$ cat src/rtl/alu_seq_pkg.sv
// alu_seq_pkg: shared state encoding and counter sizing for the multiword add sequencer
package alu_seq_pkg;
    typedef enum logic [1:0] {IDLE = 2'd0, RUN = 2'd1, DONE = 2'd2} state_t;
    // One bit minimum, so that words=1 and words=2 both yield a legal counter
    function automatic int cnt_w(input int n);
        return (n <= 2) ? 1 : $clog2(n);
    endfunction
endpackage

$ cat src/rtl/multiword_add_sequencer_if.sv
// multiword_add_sequencer_if: start/ready/done handshake and operand/result bus
// Optional SUBTRACT_EN adds the sub request bit.
interface multiword_add_sequencer_if #(parameter int size = 4, parameter int words = 4);
    logic                  start;
    logic [size*words-1:0] x;
    logic [size*words-1:0] y;
`ifdef SUBTRACT_EN
    logic                  sub;
`endif
    logic                  ready;
    logic                  busy;
    logic                  done;
    logic [size*words-1:0] s;
    logic                  cout;
    modport master (
`ifdef SUBTRACT_EN
        output sub,
`endif
        output start, x, y,
        input ready, busy, done, s, cout
    );
    modport slave (
`ifdef SUBTRACT_EN
        input sub,
`endif
        input start, x, y,
        output ready, busy, done, s, cout
    );
endinterface

$ cat src/rtl/slice_adder_ci.sv
// slice_adder_ci: stateless size-bit ripple-carry adder with carry-in
module slice_adder_ci #(parameter int size = 4) (
    input  logic [size-1:0] a,
    input  logic [size-1:0] b,
    input  logic            ci,
    output logic [size-1:0] sum,
    output logic            co
);
    logic [size:0] c;
    assign c[0] = ci;
    for (genvar i = 0; i < size; i++) begin : g_fa
        assign sum[i]   = a[i] ^ b[i] ^ c[i];
        assign c[i+1]   = (a[i] & b[i]) | (c[i] & (a[i] ^ b[i]));
    end
    assign co = c[size];
endmodule

$ cat src/rtl/multiword_add_sequencer.sv
// multiword_add_sequencer: wide add over `words` cycles through one shared size-bit slice
// Define SUBTRACT_EN to add the sub port (x - y, cout=1 means no borrow).
module multiword_add_sequencer import alu_seq_pkg::*; #(
    parameter int size  = 4,
    parameter int words = 4
) (
    input logic clk,
    input logic rst,
    multiword_add_sequencer_if.slave bus
);
    localparam int w  = size * words;
    localparam int cw = cnt_w(words);
    state_t         state, state_nx;
    logic [w-1:0]   xr, yr, sr, yin;
    logic [cw-1:0]  count;
    logic [size-1:0] sum;
    logic           carry, cout_r, co, ci0, last, accept;
    slice_adder_ci #(.size(size)) u_slice (
        .a(xr[size-1:0]), .b(yr[size-1:0]), .ci(carry), .sum(sum), .co(co)
    );
`ifdef SUBTRACT_EN
    assign ci0 = bus.sub;
    assign yin = bus.sub ? ~bus.y : bus.y;
`else
    assign ci0 = 1'b0;
    assign yin = bus.y;
`endif
    assign last   = count == cw'(words - 1);
    assign accept = (state == IDLE) && bus.start;
    always_ff @(posedge clk or posedge rst)
        if (rst) state <= IDLE;
        else     state <= state_nx;
    always_comb begin
        state_nx = state == IDLE ? (bus.start ? RUN : IDLE) :
                   state == RUN  ? (last ? DONE : RUN) : IDLE;
    end
    always_comb begin
        bus.ready = state == IDLE;
        bus.busy  = state == RUN;
        bus.done  = state == DONE;
        bus.s     = sr;
        bus.cout  = cout_r;
    end
    // Each slice sum enters at the top of s; after `words` shifts the LSB slice is at the bottom
    always_ff @(posedge clk or posedge rst)
        if (rst) begin
            xr <= '0; yr <= '0; sr <= '0; carry <= 1'b0; count <= '0; cout_r <= 1'b0;
        end else if (accept) begin
            xr <= bus.x; yr <= yin; carry <= ci0; count <= '0;
        end else if (state == RUN) begin
            xr    <= xr >> size;
            yr    <= yr >> size;
            sr    <= (sr >> size) | (w'(sum) << (w - size));
            carry <= co;
            count <= count + 1'b1;
            if (last) cout_r <= co;
        end
endmodule
$ cat src/flat_wrapper.sv
// flat-port wrapper written by rule: the top's interface ports become plain ports
module multiword_add_sequencer_flat import alu_seq_pkg::*;
#(
    parameter int size  = 4,
    parameter int words = 4
)
  (clk, rst, bus_start, bus_x, bus_y, bus_ready, bus_busy, bus_done, bus_s, bus_cout);
  multiword_add_sequencer_if #(.size(size), .words(words)) bus_i ();
  input logic clk;
  input logic rst;
  input wire logic [$bits(bus_i.start)-1:0] bus_start;
  input wire logic [$bits(bus_i.x)-1:0] bus_x;
  input wire logic [$bits(bus_i.y)-1:0] bus_y;
  output wire logic [$bits(bus_i.ready)-1:0] bus_ready;
  output wire logic [$bits(bus_i.busy)-1:0] bus_busy;
  output wire logic [$bits(bus_i.done)-1:0] bus_done;
  output wire logic [$bits(bus_i.s)-1:0] bus_s;
  output wire logic [$bits(bus_i.cout)-1:0] bus_cout;
  assign bus_i.start = bus_start;
  assign bus_i.x = bus_x;
  assign bus_i.y = bus_y;
  assign bus_ready = bus_i.ready;
  assign bus_busy = bus_i.busy;
  assign bus_done = bus_i.done;
  assign bus_s = bus_i.s;
  assign bus_cout = bus_i.cout;
  multiword_add_sequencer #(.size(size), .words(words)) u_core (.clk(clk), .rst(rst), .bus(bus_i));
endmodule
$ cat config.mk
export PLATFORM = ihp-sg13g2
export DESIGN_NAME = multiword_add_sequencer_flat
export DESIGN_NICKNAME = d
export VERILOG_FILES = /design/src/rtl/alu_seq_pkg.sv /design/src/rtl/multiword_add_sequencer_if.sv /design/src/rtl/slice_adder_ci.sv /design/src/rtl/multiword_add_sequencer.sv /design/src/flat_wrapper.sv
export SDC_FILE = /design/constraint.sdc
export NUM_CORES = 1
export LEC_CHECK = 0
export BUFFER_PORTS_ARGS = -buffer_cell sg13g2_buf_2
export CELL_PAD_IN_SITES_DETAIL_PLACEMENT = 0
export CELL_PAD_IN_SITES_GLOBAL_PLACEMENT = 2
export CORE_MARGIN = 20
export CORE_UTILIZATION = 30
export DETAILED_ROUTE_END_ITERATION = 10
export GPL_ROUTABILITY_DRIVEN = 0
export HOLD_SLACK_MARGIN = 0.05
export PLACE_DENSITY_LB_ADDON = 0.1
export SETUP_SLACK_MARGIN = 0.3
export SYNTH_ARGS = -nofsm -noshare
export SYNTH_HDL_FRONTEND = slang
export SYNTH_SLANG_ARGS = --single-unit
$ cat constraint.sdc
create_clock -name clk -period 1.6 [get_ports clk]
set_input_delay 0.32 -clock clk [delete_from_list [all_inputs] [get_ports clk]]
set_output_delay 0.32 -clock clk [all_outputs]
set_load 0.02 [all_outputs]
==> reports/metrics.cfg, run 1 <==
[status]
outcome = completed

[timing]
maxSlewViolCount = 0
rsz0062_at_grt = no
relSlewSlack_pct = 89.3
fmax_ghz = 0.901
worst_pin_slew_ns = 0.268
finalCritPeriodShare_pct = 69.4
fin_setup_tns_ns = 0
min_period_ns = 1.11
fin_skew_ns = 0.00416
worst_slack_ns = 0.490
setup_viol = 0
drv_fanout = 0
hold_viol = 0

[cts]
cts_tree = built
cts.sinks = 54
cts_made_buffers = 9
cts_resized = 0
holdBufCountCts = 0
postCtsSetupBuffers = 0
htreeDepth = 3
clock_latency_ns = 0.23
clk_pin_slew_ns = 0.05
cts_root_buf = buf_4
clockBufferDepth = 2

[die]
io_pins = 55
start_util_pct = 31.2
die_area_mm2 = 0.0260
core_mm2 = 0.0142
fp.dieH_um = 161
fp.dieW_um = 161
n_tap_cell = 0
rows = 31

[worst_setup_path]
worstReg2RegStart = u_core.state[0]
rr_worst_depth = 6
critPathArrivalTime_ns = 1.23
rrSetupSlack_ns = 0.49
cp-start-kind = flip-flop
r2r-end = u_core.xr[9]
crit_type = flip-flop to flip-flop
critPathCaptureType = flip-flop
cp.required_ns = 1.72
path_max_fanout = 8

[synthesis]
ys_seq_elements = 54
syn_avg_cell_area_um2 = 19.0
yosysSeqAreaShare_pct = 59.9
synthDistinctLibCells = 22
netlist_top_cells_area = dfrbpq_1 (60%), nand2_1 (12%), a22oi_1 (6.1%)
synth_area_leader_cell = dfrbpq_1
ys.flop_type = dfrbpq_1
synth_top_area_share_pct = 59.9
syn_nets = 268
synth_warnings = 1
netlist_area_mm2 = 0.00442
syn_inst = 233

[power]
power_per_cell_area_mw_per_mm2 = 959
power.total_mw = 4.92
leakagePower_nw = 586
peakVddDrop_v = 0.0221

[routing]
wl_metal3_um = 4060
vias = 1845
drt-total-wl_um = 8620
firstDrtPassIters = 4
ant_nets = 0
dr.first_iter.drc_count = 65
vias_per_cell = 5.82
wl_metal2_um = 4530
wl_metal4_um = 24
drc = 0
wire_per_inst_um = 27.2

[finish]
final_core_util_pct = 36.2
n_fill_cell = 926
n_antenna_cell = 0
drive_above_1_share_pct = 23.0
layout.nets = 352
synthToLayoutAreaGrowth_pct = 16.2

[hold_path]
worstHoldStart = bus_x[13]
hold_end = u_core.xr[13]
hold_path_depth = 3
worstHoldPathType = input port to flip-flop

[global_route]
antenna_found_initial = 0
grtUsageTotal_pct = 4.68
overflow = 0
grt_pass1_vias = 2033
grt_pass1_wl_um = 13600
grt_max_degree = 9

[placed_design]
hpwl_um = 6770
place_ws_ns = 0.399
portBuffers = 54

[job]
max_cap_viol_count = 0

==> state kept, by name, summed over array words and instances (netlist names) <==
signal / flops
u_core.bus.s: 16
u_core.state: 2
u_core.carry: 1
u_core.xr: 16
u_core.yr: 16
u_core.bus.cout: 1
u_core.count: 2
==> through the flow <==
stage               area, um2  cells  hold slack, ns
floorplan                4420    233           0.266
global placement         4990    306           0.276
detailed placement       4990    306           0.279
CTS                      5130    317           0.226
global route             5130    317           0.214
finish                   5130    317           0.241
==> power breakdown <==
group	internal, mW	total (mW)	switching (mW)
Combinational	0.718	1.53	0.815
Clock	0.211	0.498	0.286
Sequential	2.63	2.89	0.256
==> area by class of cell <==
class | count | area, um2 | share of cell area, %
flip-flops and latches | 54 | 2650 | 51.6
multi-input cells | 159 | 1530 | 29.8
repair buffers | 87 | 777 | 15.1
clock buffers | 9 | 131 | 2.55
inverters | 6 | 36.3 | 0.707
clock inverters | 2 | 10.9 | 0.212
==> cells in the mapped netlist (2+ instances only) <==
cell	number
a21o_1	3
a21oi_1	3
a221oi_1	5
a22oi_1	25
buf_1	3
buf_2	4
buf_4	2
buf_8	5
dfrbpq_1	54
inv_1	5
mux2_1	12
nand2_1	73
nand3_1	2
nor2_1	8
o21ai_1	17
xnor2_1	4
xor2_1	3
==> how the worst max path moves through the flow <==
stage	start	slack (ns)	end
final	u_core.state[0]	0.49	u_core.xr[9]
after detailed placement	bus_start	0.40	u_core.yr[0]
after CTS	u_core.state[0]	0.47	u_core.xr[9]
after floorplan	rst	0.61	u_core.bus.cout
after global placement	bus_start	0.41	u_core.yr[0]
after global routing	u_core.state[0]	0.35	u_core.xr[11]
==> worst max-delay path: stages, from the launching register on <==
cell      delay (ns)
dfrbpq_1        0.20
nor2_1          0.12
and2_1          0.20
buf_2           0.16
buf_1           0.17
a22oi_1         0.10
nand2_1         0.04
==> placed cells by master (no fill, tap or decap) <==
master / count
dfrbpq_1: 54
buf_8: 2
nor2_1: 8
buf_1: 26
a22oi_1: 25
nand2_1: 73
buf_4: 10
xor2_1: 3
inv_2: 2
xnor2_1: 4
nand3_1: 2
a21o_1: 3
a221oi_1: 5
buf_2: 58
a21oi_2: 1
o21ai_1: 17
mux2_1: 12
and2_1: 1
inv_1: 6
or2_1: 1
a21oi_1: 3
nand2b_1: 1
==> cells by family after synthesis <==
kind of cell | after synthesis | synth area share [%]
flops | 54 | 59.9
compound gates | 54 | 13.1
xor+xnor | 7 | 2.30
mux | 12 | 4.93
simple gates | 86 | 14.3
buf+inv | 20 | 5.42
==> per-layer routing <==
layer / GRT usage [%] / part of all wire (%)
Metal5: 0 / 0
Metal4: 0 / 0.28
Metal3: 7.82 / 47
Metal2: 11.3 / 53
Note: power is estimated with default switching activity, not from simulation.
==> run 2: changes to the inputs <==
==> constraint.sdc (replaced) <==
create_clock -name clk -period 1.1 [get_ports clk]
set_input_delay 0.22 -clock clk [delete_from_list [all_inputs] [get_ports clk]]
set_output_delay 0.22 -clock clk [all_outputs]
set_load 0.02 [all_outputs]
==> reports/metrics.cfg, run 2 (synthesis gave the netlist of run 1 again) <==
[die]
rows = 31
n_tap_cell = 0
start_util_pct = 31.2
io_pins = 55
fp.dieH_um = 161
core_mm2 = 0.0142
die_area_mm2 = 0.0260
fp.dieW_um = 161

[global_route]
grtUsageTotal_pct = 5.02
grt_max_degree = 9
antenna_found_initial = 0
grt_pass1_vias = 2217
grt_pass1_wl_um = 14500
overflow = 0

[cts]
cts_made_buffers = 9
clk_pin_slew_ns = 0.06
clockBufferDepth = 2
htreeDepth = 3
holdBufCountCts = 0
cts_root_buf = buf_4
cts_tree = built
clock_latency_ns = 0.24
cts.sinks = 54

[timing]
fmax_ghz = 1.04
finalCritPeriodShare_pct = 87.6
relSlewSlack_pct = 90.2
hold_viol = 0
setup_viol = 0
maxSlewViolCount = 0
drv_fanout = 0
min_period_ns = 0.963
fin_skew_ns = 0.00997
worst_pin_slew_ns = 0.246
hold_ws_ns = 0.130
fin_setup_tns_ns = 0
rsz0062_at_grt = yes

[worst_setup_path]
crit_type = flip-flop to flip-flop
rrSetupSlack_ns = 0.14
critPathCaptureType = flip-flop
path_max_fanout = 5
critPathArrivalTime_ns = 1.08
rr_worst_depth = 8
cp-start-kind = flip-flop
cp.required_ns = 1.22

[job]
max_cap_viol_count = 0

[routing]
vias = 2007
ant_nets = 0
drc = 0
firstDrtPassIters = 4
wire_per_inst_um = 27.0
vias_per_cell = 5.61
dr.first_iter.drc_count = 53
drt-total-wl_um = 9650

[finish]
mostFrequentLayoutCell = nand2_1
synthToLayoutAreaGrowth_pct = 46.1
drive_above_1_share_pct = 40.8
n_antenna_cell = 0
layout_common_cells = nand2_1 (61), buf_2 (53), dfrbpq_1 (36)
layout.nets = 389

[status]
outcome = completed

[placed_design]
hpwl_um = 6770
portBuffers = 54

[power]
leakagePower_nw = 533
power_per_cell_area_mw_per_mm2 = 1460
peakVddDrop_v = 0.0138
power.total_mw = 9.42

[hold_path]
worstHoldPathType = input port to flip-flop
hold_path_depth = 3

-- run 2: cell count changes in the layout (fill, tap and decap cells not counted), sizes merged --
| cell | previous run | this run |
|---|---|---|
| buf | 96 | 137 |
-- run 2: area by class of cell --
class / instances / area [um2]
inverter: 6 / 45.4
clock buffer: 13 / 160
timing repair buffer: 124 / 1950
multi-input combinational: 159 / 1600
sequential: 54 / 2680
clock inverter: 2 / 10.9
fill: 875 / 7720
-- run 2: report_power, final --
group / internal (mW) / switching (mW) / total [mW]
Clock: 0.349 / 0.450 / 0.799
Sequential: 3.88 / 0.400 / 4.28
Combinational: 2.73 / 1.61 / 4.34
-- run 2: repair_timing --
item	CTS	global route
setup buffers	16	21
setup endpoints to repair	51	69
endpoints found under the hold margin	0	0
gates resized for setup	49	61
pin swaps	16	33
-- run 2: per-layer routing --
metal | routed length (um) | vias to the layer above | GRT usage (%)
Metal5 | 0 | - | 0
Metal4 | 81 | 0 | 0
Metal3 | 4420 | 11 | 8.24
Metal2 | 5150 | 905 | 12.3
Metal1 | - | 1091 | -
-- run 2: worst max-delay path, stage by stage, from the launching register on --
cell and delay [ns]:
dfrbpq_2 0.19, nand2b_2 0.12, inv_4 0.05, buf_8 0.07, buf_16 0.07, buf_16 0.06
buf_16 0.06, buf_16 0.06, mux2_1 0.15
-- run 2: final timing paths --
check                                      from         endpoint
worst max-delay path            u_core.state[1]  u_core.bus.s[9]
worst min-delay path                  bus_y[12]    u_core.yr[12]
worst max register to register  u_core.state[1]  u_core.bus.s[9]
worst min register to register     u_core.xr[5]     u_core.xr[5]
max in group asynchronous                   rst     u_core.xr[9]
min in group asynchronous                   rst    u_core.yr[12]
-- run 2: stage by stage --
| stage | area (um2) | worst slack (ns) | instances | utilization (%) |
|---|---|---|---|---|
| final | 6450 | 0.137 | 358 | 45.5 |
| after CTS | 5700 | 0.115 | 337 | 40.2 |
| after detailed placement | 5040 | 0.127 | 306 | 35.6 |
| after floorplan | 4430 | 0.283 | 233 | - |
| after global placement | 5040 | 0.135 | 306 | 35.6 |
| after global routing | 6450 | 0.0747 | 358 | 45.5 |
==> run 3: changes to the inputs <==
--- a/config.mk
+++ b/config.mk
@@ -5,6 +5,7 @@
 export SDC_FILE = /design/constraint.sdc
 export NUM_CORES = 1
 export LEC_CHECK = 0
+export ABC_AREA = 1
 export BUFFER_PORTS_ARGS = -buffer_cell sg13g2_buf_2
 export CELL_PAD_IN_SITES_DETAIL_PLACEMENT = 0
 export CELL_PAD_IN_SITES_GLOBAL_PLACEMENT = 2
==> constraint.sdc (replaced) <==
create_clock -name clk -period 1.1 [get_ports clk]
set_input_delay 0.22 -clock clk [delete_from_list [all_inputs] [get_ports clk]]
set_output_delay 0.22 -clock clk [all_outputs]
set_load 0.005 [all_outputs]
==> reports/metrics.cfg, run 3 <==
[routing]
vias = 1791
vias_per_cell = 5.10
drt-total-wl_um = 8490
dr.first_iter.drc_count = 66
wire_per_inst_um = 24.2
drc = 0
firstDrtPassIters = 4
ant_nets = 0

[worst_setup_path]
crit_type = flip-flop to output port
crit_chain = inv_2, nand2_2, inv_4, buf_1, buf_2
path_max_fanout = 4
cp.required_ns = 0.88
cp-start-kind = flip-flop
critPathCaptureType = output port
critPathArrivalTime_ns = 0.71
critical-path-slowest-cell = dfrbpq_2
critPathMaxStageDelay_ns = 0.20

[cts]
htreeDepth = 3
clk_pin_slew_ns = 0.05
cts_root_buf = buf_4
holdBufCountCts = 0
cts_tree = built
clock_latency_ns = 0.24
clockBufferDepth = 2
cts_made_buffers = 9
cts.sinks = 54

[synthesis]
syn_avg_cell_area_um2 = 18.7
synth_warnings = 1
ys_seq_elements = 54
ys.flop_type = dfrbpq_1
netlist_top_cells_area = dfrbpq_1 (62%), o21ai_1 (7.4%), a22oi_1 (6.1%)
yosysSeqAreaShare_pct = 61.9
syn_inst = 228
synth_area_leader_cell = dfrbpq_1
netlist_top_cells_count = dfrbpq_1 (54), inv_1 (36), o21ai_1 (35), a22oi_1 (24), nand2_1 (23)
netlist_area_mm2 = 0.00427
synth_top_area_share_pct = 61.9
syn_nets = 263
post-synth-top-count-cell = dfrbpq_1
synthDistinctLibCells = 21

[placed_design]
place_area_mm2 = 0.00490
hpwl_um = 6380
placedCellCount = 302
portBuffers = 54

[die]
n_tap_cell = 0
fp.dieH_um = 159
core_mm2 = 0.0135
fp.dieW_um = 159
io_pins = 55
start_util_pct = 31.7
die_area_mm2 = 0.0254
rows = 30

[power]
p_switching_mw = 2.22
p_int_mw = 6.29
leakagePower_nw = 515
power_per_cell_area_mw_per_mm2 = 1480
pwr-share-clk_pct = 9.3
p_comb_share_pct = 39.5
peakVddDrop_v = 0.0200
netSwitchingFraction_pct = 26.1
p_seq_share_pct = 51.2

[timing]
worst_pin_slew_ns = 0.216
fin_skew_ns = 0.00878
drv_fanout = 0
fmax_ghz = 1.08
min_period_ns = 0.930
finalCritPeriodShare_pct = 84.5
maxSlewViolCount = 0
setup_viol = 0
hold_viol = 0
relSlewSlack_pct = 91.4
fin_setup_tns_ns = 0
rsz0062_at_grt = yes

[global_route]
grtUsageTotal_pct = 4.62
antenna_found_initial = 0
grt_pass1_vias = 2005
grt_pass1_wl_um = 13100
overflow = 0
grt_max_degree = 9

[status]
outcome = completed

[finish]
stdcell_area_mm2 = 0.00577
mostFrequentLayoutCell = buf_2
layout_common_cells = buf_2 (62), buf_1 (38), inv_1 (37), dfrbpq_1 (37), o21ai_1 (35)
drive_above_1_share_pct = 40.2
synthToLayoutAreaGrowth_pct = 34.9
finalNonFillerCells = 351
layout.nets = 381
n_fill_cell = 855
n_antenna_cell = 0
final_core_util_pct = 42.7

[job]
max_cap_viol_count = 0

[hold_path]
worstHoldPathType = input port to flip-flop

run 3: final cells by class:
class	count	area [um2]	area share, %
clock buffer	14	167	2.89
clock inverter	2	10.9	0.189
inverter	41	256	4.44
multi-input combinational	124	1340	23.3
sequential	54	2680	46.4
timing repair buffer	116	1310	22.8
run 3: kinds of logic after synthesis:
group / count (synthesis) / synth area share (%)
AO/OA/AOI/OAI: 63 / 14.4
XOR/XNOR: 6 / 2.04
buffers and inverters: 50 / 8.32
flip-flops: 54 / 61.9
multiplexers: 12 / 5.09
AND/OR/NAND/NOR: 43 / 8.28
run 3: worst max-delay path: cells and delay by family (launching register included):
| kind | cells | cell delay [ns] |
|---|---|---|
| buffers and inverters | 4 | 0.21 |
| flip-flops | 1 | 0.20 |
| AND/OR/NAND/NOR | 1 | 0.07 |
run 3: power groups by stage:
stage | clock (mW) | sequential (mW) | combinational (mW)
final | 0.793 | 4.35 | 3.36
after global routing | 0.898 | 4.43 | 3.69
after CTS | 0.821 | 4.33 | 3.05
after detailed placement | 0 | 4.36 | 2.23
after global placement | 0 | 4.35 | 2.23
after floorplan | 0 | 4.27 | 1.61
run 3: repair_timing:
action,4_1_cts,5_1_grt
resized for setup,54,29
pin swaps,2,6
hold endpoints to repair,0,0
gates cloned,0,0
setup endpoints to repair,48,65
setup buffers,27,6
run 3: path summary, 6_finish.rpt:
kind	from	endpoint	slack (ns)	cells after the start
hold reg to reg	u_core.xr[13]	u_core.xr[13]	0.29	2
max in group asynchronous	rst	u_core.xr[15]	0.57	4
setup / recovery	u_core.state[1]	bus_busy	0.17	5
setup reg to reg	u_core.state[1]	u_core.xr[0]	0.17	9
hold / removal	bus_y[13]	u_core.yr[13]	0.15	3
min in group asynchronous	rst	u_core.xr[7]	0.21	2
run 3: layer usage:
layer   vias to the layer above  global-route usage, %  wire, um
Metal5                        -                      0         0
Metal4                        0                      0        29
Metal3                        2                   7.46      3680
Metal2                      750                   11.5      4780
Metal1                     1039                      -         -
run 3: metrics by stage:
step / setup WS [ns] / power (mW) / hold WS (ns)
finish: 0.170 / 8.51 / 0.148
detailed placement: 0.112 / 6.59 / 0.284
CTS: 0.145 / 8.21 / 0.137
global placement: 0.144 / 6.59 / 0.279
floorplan: 0.285 / 5.88 / 0.268
global route: 0.104 / 9.02 / 0.126
